===== src/rtl/config.vh =====
// Shared encodings for the hazard controller state.
// Guarded so several files can pull it in.
`ifndef HC_CONFIG_VH
`define HC_CONFIG_VH

`define HC_ST_W     2
`define HC_ST_RUN   2'd0
`define HC_ST_FLUSH 2'd1
`define HC_ST_HALT  2'd2

`endif


===== src/rtl/hazard_ctrl_pkg.sv =====
// Hazard controller types: FSM states and pipeline control bundle.
// Encodings come from config.vh so software and RTL agree.
`include "config.vh"

package hazard_ctrl_pkg;

    typedef enum logic [`HC_ST_W-1:0] {
        ST_RUN   = `HC_ST_RUN,
        ST_FLUSH = `HC_ST_FLUSH,
        ST_HALT  = `HC_ST_HALT
    } hc_state_e;

    typedef struct packed {
        logic if_stall;
        logic id_stall;
        logic ex_stall;
        logic id_clr;
        logic ex_clr;
    } hc_ctrl_t;

    // Nothing moves, nothing cleared.
    localparam hc_ctrl_t CTRL_NONE   = hc_ctrl_t'(5'b00000);
    // Whole pipe frozen.
    localparam hc_ctrl_t CTRL_FREEZE = hc_ctrl_t'(5'b11100);
    // Wrong-path instructions in ID and ID/EX squashed.
    localparam hc_ctrl_t CTRL_FLUSH  = hc_ctrl_t'(5'b00011);
    // Front end held, one bubble into EX.
    localparam hc_ctrl_t CTRL_BUBBLE = hc_ctrl_t'(5'b11001);

    // Flush cycles still owed after the branch cycle itself.
    function automatic logic [2:0] flush_load(input int len);
        return 3'(len - 1);
    endfunction

endpackage


===== src/rtl/hazard_ctrl_sat_counter.sv =====
// Saturating up-counter with synchronous clear.
// Clear wins over increment in the same cycle.
module sat_counter #(
    parameter int W = 16
) (
    input  logic         clk,
    input  logic         aresetn,
    input  logic         inc,
    input  logic         clr,
    output logic [W-1:0] q
);

    // Count up, hold at all-ones, clear on request.
    always_ff @(posedge clk or negedge aresetn) begin
        if (!aresetn) begin
            q <= '0;
        end else if (clr) begin
            q <= '0;
        end else if (inc && (q != {W{1'b1}})) begin
            q <= q + 1'b1;
        end
    end

endmodule


===== src/rtl/hazard_ctrl.sv =====
// Pipeline hazard controller: stalls, flushes, halt and watchdog.
// Control outputs are Mealy; state and counters are registered.
`include "config.vh"

module hazard_ctrl
    import hazard_ctrl_pkg::*;
#(
    parameter int CNT_W     = 16,
    parameter int FLUSH_LEN = 1,
    parameter int MAX_STALL = 4
) (
    input  logic                clk,
    input  logic                aresetn,
    input  logic                i_mem_hazard,
    input  logic                i_branch_taken,
    input  logic                i_dmem_busy,
    input  logic                i_halt,
    input  logic                i_resume,
    input  logic                i_cnt_clr,
    output logic                o_if_stall,
    output logic                o_id_stall,
    output logic                o_ex_stall,
    output logic                o_id_clr,
    output logic                o_ex_clr,
    output logic [`HC_ST_W-1:0] o_state,
    output logic [CNT_W-1:0]    o_stall_cnt,
    output logic [CNT_W-1:0]    o_flush_cnt,
    output logic                o_watchdog
);

    localparam int RUN_W = $clog2(MAX_STALL + 1);
    localparam logic [RUN_W-1:0] RUN_MAX = RUN_W'(MAX_STALL);
    localparam hc_state_e BR_NEXT =
        (FLUSH_LEN > 1) ? ST_FLUSH : ST_RUN;

    hc_state_e        state_q;
    logic [2:0]       fcnt_q;
    logic [RUN_W-1:0] run_q;
    logic             wd_q;
    hc_ctrl_t         ctrl;
    logic             br_take;
    logic             lu_stall;
    logic             stall_inc;

    assign br_take  = (state_q == ST_RUN) && !i_dmem_busy
                      && i_branch_taken;
    assign lu_stall = (state_q == ST_RUN) && !i_dmem_busy
                      && !i_branch_taken && i_mem_hazard;

    // Decode control bundle from state and the prioritised inputs.
    always_comb begin
        ctrl = CTRL_NONE;
        unique case (state_q)
            ST_RUN: begin
                if (i_dmem_busy)         ctrl = CTRL_FREEZE;
                else if (i_branch_taken) ctrl = CTRL_FLUSH;
                else if (i_mem_hazard)   ctrl = CTRL_BUBBLE;
                else                     ctrl = CTRL_NONE;
            end
            ST_FLUSH: ctrl = i_dmem_busy ? CTRL_FREEZE : CTRL_FLUSH;
            ST_HALT:  ctrl = CTRL_FREEZE;
            default:  ctrl = CTRL_NONE;
        endcase
    end

    assign o_if_stall = ctrl.if_stall;
    assign o_id_stall = ctrl.id_stall;
    assign o_ex_stall = ctrl.ex_stall;
    assign o_id_clr   = ctrl.id_clr;
    assign o_ex_clr   = ctrl.ex_clr;
    assign o_state    = state_q;
    assign o_watchdog = wd_q;

    // FSM: RUN / FLUSH / HALT with the remaining-flush counter.
    always_ff @(posedge clk or negedge aresetn) begin
        if (!aresetn) begin
            state_q <= ST_RUN;
            fcnt_q  <= 3'd0;
        end else begin
            unique case (state_q)
                ST_RUN: begin
                    if (i_dmem_busy) begin
                        state_q <= ST_RUN;
                    end else if (i_branch_taken) begin
                        state_q <= BR_NEXT;
                        fcnt_q  <= flush_load(FLUSH_LEN);
                    end else if (i_mem_hazard) begin
                        state_q <= ST_RUN;
                    end else if (i_halt) begin
                        state_q <= ST_HALT;
                    end
                end
                ST_FLUSH: begin
                    if (!i_dmem_busy) begin
                        if (fcnt_q <= 3'd1) begin
                            fcnt_q  <= 3'd0;
                            state_q <= ST_RUN;
                        end else begin
                            fcnt_q <= fcnt_q - 3'd1;
                        end
                    end
                end
                ST_HALT: begin
                    if (i_resume) state_q <= ST_RUN;
                end
                default: begin
                    state_q <= ST_RUN;
                    fcnt_q  <= 3'd0;
                end
            endcase
        end
    end

    // Watchdog: run length of back-to-back load-use bubbles, sticky trip.
    always_ff @(posedge clk or negedge aresetn) begin
        if (!aresetn) begin
            run_q <= '0;
            wd_q  <= 1'b0;
        end else begin
            if (!lu_stall)          run_q <= '0;
            else if (run_q < RUN_MAX) run_q <= run_q + 1'b1;
            if (run_q == RUN_MAX) wd_q <= 1'b1;
        end
    end

    assign stall_inc = ctrl.if_stall && (state_q != ST_HALT);

    sat_counter #(.W(CNT_W)) u_stall_cnt (
        .clk     (clk),
        .aresetn (aresetn),
        .inc     (stall_inc),
        .clr     (i_cnt_clr),
        .q       (o_stall_cnt)
    );

    sat_counter #(.W(CNT_W)) u_flush_cnt (
        .clk     (clk),
        .aresetn (aresetn),
        .inc     (br_take),
        .clr     (i_cnt_clr),
        .q       (o_flush_cnt)
    );

endmodule

===== config.mk =====
export PLATFORM = ihp-sg13g2
export DESIGN_NAME = hazard_ctrl
export DESIGN_NICKNAME = d
export VERILOG_FILES = /design/src/rtl/hazard_ctrl_pkg.sv /design/src/rtl/hazard_ctrl_sat_counter.sv /design/src/rtl/hazard_ctrl.sv
export VERILOG_INCLUDE_DIRS = /design/src /design/src/rtl
export SDC_FILE = /design/constraint.sdc
export NUM_CORES = 1
export LEC_CHECK = 0
export ABC_AREA = 1
export BUFFER_PORTS_ARGS = -buffer_cell sg13g2_buf_2
export CAP_MARGIN = 10
export CELL_PAD_IN_SITES_DETAIL_PLACEMENT = 2
export CELL_PAD_IN_SITES_GLOBAL_PLACEMENT = 2
export CORE_UTILIZATION = 30
export CTS_CLUSTER_DIAMETER = 80
export CTS_CLUSTER_SIZE = 6
export DETAILED_ROUTE_END_ITERATION = 6
export GPL_TIMING_DRIVEN = 0
export PLACE_DENSITY_LB_ADDON = 0.1
export SYNTH_ARGS = -nofsm -noshare
export SYNTH_HDL_FRONTEND = slang
export SYNTH_SLANG_ARGS = --single-unit

===== constraint.sdc =====
create_clock -name clk -period 1.51 [get_ports clk]
set_input_delay 0.151 -clock clk [delete_from_list [all_inputs] [get_ports clk]]
set_output_delay 0.151 -clock clk [all_outputs]
set_load 0.005 [all_outputs]

==> results of run 1 <==
==> power breakdown <==
group | switching [mW] | internal, mW | total, mW
combinational | 0.115 | 0.106 | 0.221
clock | 0.269 | 0.247 | 0.517
sequential | 0.00737 | 1.34 | 1.35
total | 0.392 | 1.70 | 2.09
==> stage by stage <==
| stage | instances | cell area, µm² | hold slack (ns) | setup slack (ns) | TNS [ns] |
|---|---|---|---|---|---|
| floorplan | 269 | 3760 | 0.248 | -0.0770 | -1.18 |
| global placement | 315 | 4180 | 0.271 | -0.465 | -11.38 |
| detailed placement | 329 | 4280 | 0.278 | -0.702 | -16.09 |
| CTS | 436 | 5340 | 0.110 | -0.205 | -4.39 |
| global route | 436 | 5530 | 0.106 | -0.439 | -11.79 |
| finish | 436 | 5530 | 0.117 | -0.251 | -6.15 |
==> synth_stat cells <==
cell,count
sg13g2_nor3_1,19
sg13g2_o21ai_1,10
sg13g2_nand4_1,3
sg13g2_dfrbpq_1,37
sg13g2_nor3_2,4
sg13g2_a21o_1,2
sg13g2_buf_4,2
sg13g2_nand2_2,7
sg13g2_buf_1,6
sg13g2_inv_1,39
sg13g2_tielo,1
sg13g2_nand3_1,25
sg13g2_nand2_1,49
sg13g2_nor2_2,3
sg13g2_nor2b_2,2
sg13g2_buf_2,2
sg13g2_nand2b_1,3
sg13g2_xnor2_1,1
sg13g2_nor4_1,1
sg13g2_nor2b_1,3
sg13g2_nand3b_1,3
sg13g2_nor2_1,34
sg13g2_or2_1,1
sg13g2_a21oi_1,12
==> metal layers <==
layer / wire (µm) / global-route usage, % / vias up / part of all wire [%]
Metal1: - / - / 1215 / -
Metal2: 6950 / 20.6 / 1110 / 57
Metal3: 5020 / 11.7 / 29 / 41
Metal4: 231 / 0.108 / 0 / 1.9
Metal5: 0 / 0 / - / 0
==> flip-flops by register name, indices dropped and copies added, names as in the netlist <==
register / cells
o_watchdog: 1
u_stall_cnt.q: 16
u_flush_cnt.q: 16
run_q: 3
o_state: 1
==> worst register-to-register path, stage by stage (launching register included) <==
cell and delay (ns):
sg13g2_dfrbpq_2 0.21, sg13g2_inv_1 0.05, sg13g2_nor3_2 0.12, sg13g2_nand4_1 0.20
sg13g2_nor3_2 0.14, sg13g2_nand4_1 0.12, sg13g2_buf_4 0.12, sg13g2_nor3_2 0.08
sg13g2_nand3_1 0.12, sg13g2_nand2_2 0.12, sg13g2_nand2_2 0.10, sg13g2_buf_8 0.10
sg13g2_buf_16 0.07, sg13g2_nand2_2 0.04, sg13g2_nand2_2 0.06
==> cell type report <==
| type | count | area (µm²) |
|---|---|---|
| fillers | 835 | 6630 |
| flip-flops and latches | 37 | 1820 |
| multi-input cells | 182 | 1750 |
| repair buffers | 152 | 1440 |
| inverters | 39 | 220 |
| clock buffers | 12 | 152 |
| plain buffers | 10 | 123 |
| clock inverters | 3 | 16.3 |
| tie cells | 1 | 7.26 |
==> path summary, 6_finish.rpt <==
path                                           endpoint  cells after the start
min reg2reg                      o_watchdog$_DFFE_PN0P_                      1
min                              o_state[1]$_DFFE_PN0P_                      3
max reg2reg                u_flush_cnt.q[3]$_DFFE_PN0P_                     14
min in group asynchronous  u_flush_cnt.q[7]$_DFFE_PN0P_                      2
max in group asynchronous  u_flush_cnt.q[2]$_DFFE_PN0P_                      3
max                        u_flush_cnt.q[3]$_DFFE_PN0P_                     14
==> kinds of logic after synthesis <==
family,share of synthesized area [%]
xor+xnor,0.391
buf+inv,8.17
simple gates,36.3
flops,48.9
compound gates,6.07
other cells,0.196
==> what timing repair did <==
action,in CTS,in global routing
gates cloned,0,0
setup endpoints to repair,32,32
resized for setup,41,32
hold endpoints to repair,0,0
pin swaps,25,19
setup buffers,106,16
==> parameters.txt, run 1 <==
Parameter                              Value

Place
  Placed wire-length estimate after detailed placement    7070 µm
  Count of input and output buffers    46
  Final Wtd Congestion    0.464

Global route
  Antenna violations before repair    0
  Overflow left after global routing    0
  Wire length of the first global-routing pass    18600 µm
  Vias in the first global route    2677
  Global routing usage summed across all routing layers    7.82%
  Pin count of the biggest net entering global routing    9

Floorplanning
  Full die area    0.0214 mm²
  Site row count    29
  Total core area    0.0122 mm²
  Die Wd    146 µm
  Vertical die dimension    146 µm
  Initial core utilization    30.5%
  Taps Inserted    0
  I/O pin cnt    48

Clocking
  Number of hold-repair buffers added at the cts stage    0
  CTS tree    built
  Worst skew pair latency    0.24 ns
  Clk pin slew, worst setup/hold paths    0.05 ns
  Buffer cell driving the clock tree root    sg13g2_buf_4
  Total clock buffers created by CTS    9
  Number of clock sinks    37
  H-tree level count    3
  Number of buffers on the longest clock path    2

Synthesis
  Synthesized Nets    277
  Count of different cell masters after synthesis    24
  Top cell type's share of synthesized area    48.9%
  Proportion of synthesized chip area in sequential cells    48.9%
  Mapped Avg Cell Area    13.8 µm²
  Synth area leader    sg13g2_dfrbpq_1
  Main area contributors after synthesis    sg13g2_dfrbpq_1, sg13g2_nand2_1, sg13g2_nor2_1
  Summed instance area of the synthesized netlist    0.00371 mm²
  Post-synthesis sequential element count    37
  Post-synthesis instance total    269
  Count of warnings emitted by yosys    1

Route
  Drc violations    0
  Number of detailed-route iterations in the first pass    4
  Total vias in the final route    2354
  Detail Route Antenna Nets    0
  Total wire length    12200 µm
  Violation count after the first detailed-route iteration    133
  Routed length per placed instance    28.0 µm
  Vias per Instance    5.40

Worst setup path
  Kind of end point of the critical path    register
  Setup crit start    u_flush_cnt.q[3]$_DFFE_PN0P_
  Master of the slowest instance on the critical path    sg13g2_dfrbpq_2
  Series of cell instances along the critical path    inv_1, nor3_2, nand4_1, nor3_2, nand4_1, buf_4, nor3_2, nand3_1, nand2_2, nand2_2, buf_8, buf_16, nand2_2, nand2_2
  Worst setup path category    reg2reg
  Cell family with most CP delay    simple AND/OR/NAND/NOR gates
  Data arrival time of the critical path    1.88 ns
  CP most frequent cell    sg13g2_nand2_2
  Reg2reg setup slack    -0.25 ns
  Highest cell delay on the worst timing path    0.21 ns
  Startpoint of the worst register-to-register path    u_flush_cnt.q[3]$_DFFE_PN0P_
  Required time of the worst setup path    1.63 ns
  Critical Path Start Type    register
  Buffer and inverter count on the worst path    4
  Maximum net fanout on the critical path    4

STA
  Setup Skew    0.0140 ns
  Number of max-fanout violations in the final report    0
  Ratio of final minimum period to clock period    117%
  Setup repair after global routing missed its margin    true
  Final worst slack    -0.251 ns
  Slew Limit Fails    0
  Max frequency    568 MHz
  Max-slew headroom    89.4%
  Final number of hold-violating endpoints    0
  Worst-Margin Slew    0.267 ns
  Number of endpoints failing setup at the final stage    31
  Minimum period implied by the final worst setup slack    1.76 ns

Finish
  Layout Area Growth over Synthesis    49.0%
  Most frequent cells in the layout    sg13g2_buf_1, sg13g2_buf_2, sg13g2_inv_1
  Commonest non-fill, non-tap cell in the layout    sg13g2_buf_1
  Share of cells above drive strength 1    31.9%
  Final core area utilization    45.5%
  Number of nets in the final layout    440
  Number of antenna repair diodes    0

Status
  Failing checks    setup timing
  Run status    finished, violations left

Worst hold path
  Hold Crit Class    in2reg
  Hold Path Origin    i_resume

Power
  Overall power consumption    2.09 mW
  Static leakage    435 nW
  Maximum vdd drop    0.00415 V
  Power per Cell Area    378 mW/mm²

Flow run
  Maxcap violations    0
No activity file was read; power rests on OpenSTA's default activity.
==> run 2: changes to the inputs <==
- SYNTH_HIERARCHICAL: not set -> 1
==> run 2 against run 1 <==
Against the previous run: the run still ends with setup timing unresolved; combinational power is 2% higher; setup slack gained 0.020 ns; cell count is 2.8% lower; register-to-register slack improved by 0.02 ns; clock skew down 0.0075 ns; global-route usage fell by 0.71 points; hold slack worse by 0.043 ns; sequential power about the same; utilization shrank 1.3 points; clock-buffer cell count is 1 higher; largest cell class is now multi-input combinational cells.
==> parameters.txt, run 2 <==
Parameter                              Value

Route
  Violation count after the first detailed-route iteration    123
  Metal4 wire length    101 µm
  Drc violations    0
  Total wire length    11300 µm
  Total vias in the final route    2316
  Detail Route Antenna Nets    0
  Sum of routed wire segments on Metal2    6810 µm
  Routed length per placed instance    26.6 µm
  Metal3 WL    4390 µm
  Number of detailed-route iterations in the first pass    4
  Vias per Instance    5.46

Synthesis
  Share of synthesized area spent on multiplexers    0%
  Synthesized Nets    301
  Post-synthesis sequential element count    37
  Share of the synthesized area in compound gates (AO/OA/AOI/OAI)    1.26%
  Synth area leader    sg13g2_dfrbpq_1
  Post-synthesis instance total    293
  Count of different cell masters after synthesis    20
  Dominant combinational cell family by area after synthesis    simple AND/OR/NAND/NOR gates
  Mapped Avg Cell Area    13.2 µm²
  Fraction of synthesized cell area in xor and xnor cells    0.749%
  Synthesized-area fraction occupied by and/or/nand/nor cells    43.1%
  Top cell type's share of synthesized area    46.7%
  Main area contributors after synthesis    sg13g2_dfrbpq_1, sg13g2_nand2_1, sg13g2_nor2_1
  Commonest cells in the netlist    sg13g2_nand2_1, sg13g2_nor2_1, sg13g2_dfrbpq_1, sg13g2_inv_1, sg13g2_nand3_1
  Predominant post-synthesis flop cell    sg13g2_dfrbpq_1
  Summed instance area of the synthesized netlist    0.00388 mm²
  Count of warnings emitted by yosys    5
  Proportion of synthesized chip area in sequential cells    46.7%
  Library cell with the highest instance count after synthesis    sg13g2_nand2_1

Status
  Failing checks    setup timing
  Run status    finished, violations left

Clocking
  Buffer cell driving the clock tree root    sg13g2_buf_4
  CTS tree    built
  H-tree level count    3
  Number of clock sinks    37
  Total clock buffers created by CTS    9
  Number of hold-repair buffers added at the cts stage    0
  Number of buffers on the longest clock path    2
  Clk pin slew, worst setup/hold paths    0.05 ns
  Worst skew pair latency    0.24 ns

Worst setup path
  Kind of end point of the critical path    register
  CP most frequent cell    sg13g2_nand2_2
  Highest cell delay on the worst timing path    0.21 ns
  Buffer and inverter count on the worst path    4
  Worst setup path category    reg2reg
  Data arrival time of the critical path    1.87 ns
  Series of cell instances along the critical path    inv_2, nor3_2, nand4_1, nor3_2, nand4_1, buf_2, nor3_2, nand3_1, nand2_2, nand2_2, buf_8, buf_16, nand2_2, nand2_2
  Maximum net fanout on the critical path    8
  Critical Path Start Type    register
  Required time of the worst setup path    1.64 ns
  Master of the slowest instance on the critical path    sg13g2_dfrbpq_2
  Cell family with most CP delay    simple AND/OR/NAND/NOR gates

STA
  Worst-Margin Slew    0.289 ns
  Number of endpoints failing setup at the final stage    31
  Max frequency    574 MHz
  Minimum period implied by the final worst setup slack    1.74 ns
  Worst hold slack    0.0739 ns
  Setup repair after global routing missed its margin    true
  Setup Skew    0.00650 ns
  Number of max-fanout violations in the final report    0
  Final setup TNS    -6.27 ns
  Ratio of final minimum period to clock period    115%
  Final number of hold-violating endpoints    0
  Max-slew headroom    88.5%
  Slew Limit Fails    0
  Final worst slack    -0.231 ns

Place
  Count of input and output buffers    45
  Final Wtd Congestion    0.477
  Placed instance count    351
  Placed wire-length estimate after detailed placement    7090 µm

Worst hold path
  Hold Crit Class    in2reg

Finish
  Commonest non-fill, non-tap cell in the layout    sg13g2_buf_1
  Number of antenna repair diodes    0
  Biggest regs    u_flush_cnt/q (16), u_stall_cnt/q (16), run_q (3)
  Fill cells    864
  Share of cells above drive strength 1    35.4%
  Non-filler instance count after layout    424
  Number of nets in the final layout    427
  Layout Area Growth over Synthesis    41.5%
  Most frequent cells in the layout    sg13g2_buf_1, sg13g2_buf_2, sg13g2_nand2_2
  Final core area utilization    44.2%

Floorplanning
  Taps Inserted    0
  Total core area    0.0124 mm²
  Site row count    29
  I/O pin cnt    48
  Initial core utilization    31.2%
  Vertical die dimension    149 µm
  Die Wd    149 µm
  Full die area    0.0221 mm²

Global route
  Pin count of the biggest net entering global routing    9
  Overflow left after global routing    0
  Global routing usage summed across all routing layers    7.11%
  Antenna violations before repair    0
  Wire length of the first global-routing pass    17300 µm
  Vias in the first global route    2575

Power
  Maximum vdd drop    0.00449 V
  Static leakage    451 nW
  Power per Cell Area    385 mW/mm²
  Overall power consumption    2.11 mW

Flow run
  Maxcap violations    0
## run 2: cell types whose count changed after synthesis, sizes merged, moves of 4 or more
cell   delta
nand2    +20
a21oi     -8
nor3     +11
o21ai    -10
nor2      +8
nor2b     -4
nand3     +9
## run 2: worst min-delay path: cells and delay by family
kind,cells,cell delay [ns]
buf+inv,1,0.06
simple gates,2,0.08
## run 2: kinds of logic after synthesis
kind of cell	after synthesis
DFF	37
other	1
buffers and inverters	49
xor gates and xnor gates	2
AOI/OAI and AO/OA	5
and+or+nand+nor	199
## run 2: stage by stage
stage / instance area, µm² / setup slack (ns)
after CTS: 5310 / -0.245
after detailed placement: 4460 / -0.741
after global routing: 5490 / -0.383
final: 5490 / -0.231
after floorplan: 3960 / -0.0802
after global placement: 4370 / -0.521
## run 2: area by class of cell
cell class | instances | area [µm²] | area share (%)
inverter | 37 | 209 | 3.80
clock buffer | 13 | 160 | 2.91
buffer | 12 | 152 | 2.78
multi-input combinational | 206 | 1960 | 35.7
timing repair buffer | 115 | 1150 | 21.0
sequential | 37 | 1830 | 33.3
tie | 1 | 7.26 | 0.132
clock inverter | 3 | 16.3 | 0.298
## run 2: path summary, 6_finish.rpt
| path | startpoint | endpoint | slack, ns | depth (start not counted) |
|---|---|---|---|---|
| setup / recovery | u_stall_cnt/q[3]$_DFFE_PN0P_ | u_stall_cnt/q[3]$_DFFE_PN0P_ | -0.23 | 14 |
| hold / removal | i_halt | o_state[1]$_DFFE_PN0P_ | 0.07 | 3 |
| setup reg to reg | u_stall_cnt/q[3]$_DFFE_PN0P_ | u_stall_cnt/q[3]$_DFFE_PN0P_ | -0.23 | 14 |
| hold reg to reg | o_watchdog$_DFFE_PN0P_ | o_watchdog$_DFFE_PN0P_ | 0.29 | 1 |
| max in group asynchronous | aresetn | u_flush_cnt/q[14]$_DFFE_PN0P_ | 0.84 | 3 |
| min in group asynchronous | aresetn | u_stall_cnt/q[9]$_DFFE_PN0P_ | 0.36 | 2 |
## run 2: per-layer routing
layer   track usage, %  up-vias  part of all wire, %
Metal5               0        -                    0
Metal2            19.8     1071                   60
Metal1               -     1225                    -
Metal3            9.83       20                   39
Metal4               0        0                 0.89
## run 2: timing repair
action | 4_1_cts | 5_1_grt
endpoints found under the setup margin | 32 | 32
setup buffers | 69 | 13
resized for setup | 45 | 31
pin swaps | 20 | 18
## run 2: power by group
part / switching [mW] / internal, mW
clock network: 0.274 / 0.254
logic: 0.119 / 0.107
registers: 0.00914 / 1.35
total: 0.402 / 1.71
==> run 3: changes to the inputs <==
- PLACE_DENSITY: not set -> 0.75
- PLACE_DENSITY_LB_ADDON: 0.1 -> not set
==> run 3 against run 2 <==
Against the previous run: the run still ends with setup timing unresolved; utilization shrank 1.1 points; flip-flop and latch count unchanged; global-route usage fell by 0.39 points; critical path depth decreased by 2; first-iteration DRC count decreased by 25%; hold slack improved by 0.017 ns; critical path type unchanged; critical endpoint unchanged; largest power group unchanged.
==> parameters.txt, run 3 (synthesis gave the netlist of run 2 again) <==
Parameter                              Value

Worst setup path
  Startpoint of the worst register-to-register path    u_stall_cnt/q[0]$_DFFE_PN0P_
  Kind of end point of the critical path    register
  Critical Path Start Type    register
  Worst setup path category    reg2reg
  Setup crit start    u_stall_cnt/q[0]$_DFFE_PN0P_
  Maximum net fanout on the critical path    8
  Data arrival time of the critical path    1.84 ns
  Required time of the worst setup path    1.63 ns

Route
  Drc violations    0
  Sum of routed wire segments on Metal2    6420 µm
  Metal3 WL    4420 µm
  Number of detailed-route iterations in the first pass    4
  Vias per Instance    5.53
  Total vias in the final route    2304
  Violation count after the first detailed-route iteration    92
  Detail Route Antenna Nets    0
  Routed length per placed instance    26.4 µm
  Metal4 wire length    166 µm
  Total wire length    11000 µm

Clocking
  CTS tree    built
  Number of clock sinks    37
  Clk pin slew, worst setup/hold paths    0.05 ns
  Worst skew pair latency    0.24 ns
  Buffer cell driving the clock tree root    sg13g2_buf_4
  Number of buffers on the longest clock path    2
  Total clock buffers created by CTS    9
  Number of hold-repair buffers added at the cts stage    0
  H-tree level count    3

STA
  Final setup TNS    -4.48 ns
  Worst-Margin Slew    0.266 ns
  Final worst slack    -0.206 ns
  Number of max-fanout violations in the final report    0
  Final number of hold-violating endpoints    0
  Max frequency    583 MHz
  Setup repair after global routing missed its margin    true
  Ratio of final minimum period to clock period    114%
  Number of endpoints failing setup at the final stage    30
  Setup Skew    0.00810 ns
  Max-slew headroom    89.4%
  Slew Limit Fails    0
  Minimum period implied by the final worst setup slack    1.72 ns

Place
  Count of input and output buffers    45
  Final Wtd Congestion    0.481
  Placed instance count    352
  Placed wire-length estimate after detailed placement    7200 µm

Finish
  Share of cells above drive strength 1    32.6%
  Fill cells    863
  Most frequent cells in the layout    sg13g2_buf_1, sg13g2_buf_2, sg13g2_nand2_2
  Commonest non-fill, non-tap cell in the layout    sg13g2_buf_1
  Number of antenna repair diodes    0
  Non-filler instance count after layout    417
  Layout Area Growth over Synthesis    38.0%
  Biggest regs    u_flush_cnt/q (16), u_stall_cnt/q (16), run_q (3)
  Number of nets in the final layout    421

Global route
  Overflow left after global routing    0
  Wire length of the first global-routing pass    16500 µm
  Vias in the first global route    2423
  Antenna violations before repair    0
  Pin count of the biggest net entering global routing    9
  Global routing usage summed across all routing layers    6.72%

Floorplanning
  I/O pin cnt    48
  Site row count    29
  Total core area    0.0124 mm²
  Initial core utilization    31.2%
  Full die area    0.0221 mm²
  Die Wd    149 µm
  Vertical die dimension    149 µm
  Taps Inserted    0

Worst hold path
  Hold Path Origin    i_halt
  Hold Crit Class    in2reg

Status
  Run status    finished, violations left
  Failing checks    setup timing

Power
  Maximum vdd drop    0.00662 V
  Static leakage    459 nW
  Power per Cell Area    392 mW/mm²

Flow run
  Maxcap violations    0
-- run 3: final timing paths --
check | cells past startpoint | slack, ns | end
worst max-delay path | 12 | -0.21 | u_stall_cnt/q[3]$_DFFE_PN0P_
min in group asynchronous | 2 | 0.29 | u_stall_cnt/q[6]$_DFFE_PN0P_
max in group asynchronous | 4 | 0.59 | u_flush_cnt/q[0]$_DFFE_PN0P_
worst min-delay path | 3 | 0.09 | o_state[1]$_DFFE_PN0P_
worst min register to register | 1 | 0.29 | o_watchdog$_DFFE_PN0P_
worst max register to register | 12 | -0.21 | u_stall_cnt/q[3]$_DFFE_PN0P_
-- run 3: critical path, cell delays in order, from the launching register on --
cell	delay, ns
sg13g2_dfrbpq_2	0.20
sg13g2_nand2_2	0.07
sg13g2_nor3_2	0.10
sg13g2_nand4_1	0.17
sg13g2_nor3_2	0.13
sg13g2_nand4_1	0.17
sg13g2_nor3_2	0.12
sg13g2_nand3_1	0.17
sg13g2_nand2_2	0.12
sg13g2_buf_8	0.11
sg13g2_buf_16	0.07
sg13g2_nand3_1	0.10
sg13g2_nand2_2	0.06
-- run 3: per-layer routing --
layer,GRT usage [%],part of all wire (%),up-vias
Metal4,0.0625,1.5,0
Metal3,9.91,40,33
Metal2,17.8,58,1060
Metal1,-,-,1211
Metal5,0,0,-
-- run 3: area by class of cell --
cell class	instances	area (µm²)	share of cell area [%]
clock buffers	12	152	2.85
clock inverters	3	16.3	0.305
plain buffers	11	129	2.41
tie cells	1	7.26	0.136
multi-input cells	206	1910	35.7
flip-flops and latches	37	1830	34.2
repair buffers	110	1100	20.6
inverters	37	207	3.87
-- run 3: power breakdown --
part | internal [mW] | switching (mW)
Sequential | 1.35 | 0.00954
Combinational | 0.103 | 0.120
Clock | 0.247 | 0.269
Total | 1.70 | 0.399
-- run 3: repair_timing --
| action | 4_1_cts | 5_1_grt |
|---|---|---|
| pin swaps | 16 | 16 |
| setup buffers | 42 | 19 |
| endpoints found under the setup margin | 32 | 32 |
| resized for setup | 32 | 28 |
| hold endpoints to repair | 0 | 0 |
| cloned | 0 | 0 |
-- run 3: per-stage QoR --
step | worst slack (ns) | util (%) | total power [mW] | hold slack (ns) | cell area [µm²]
2_1_floorplan | -0.0802 | - | 1.45 | 0.248 | 3960
3_3_place_gp | -0.460 | 35.2 | 1.51 | 0.276 | 4370
3_5_place_dp | -0.735 | 36.0 | 1.53 | 0.279 | 4470
4_1_cts | -0.199 | 41.0 | 2.08 | 0.0833 | 5090
5_1_grt | -0.339 | 43.1 | 2.18 | 0.0820 | 5350
6_report | -0.206 | 43.1 | 2.10 | 0.0910 | 5350
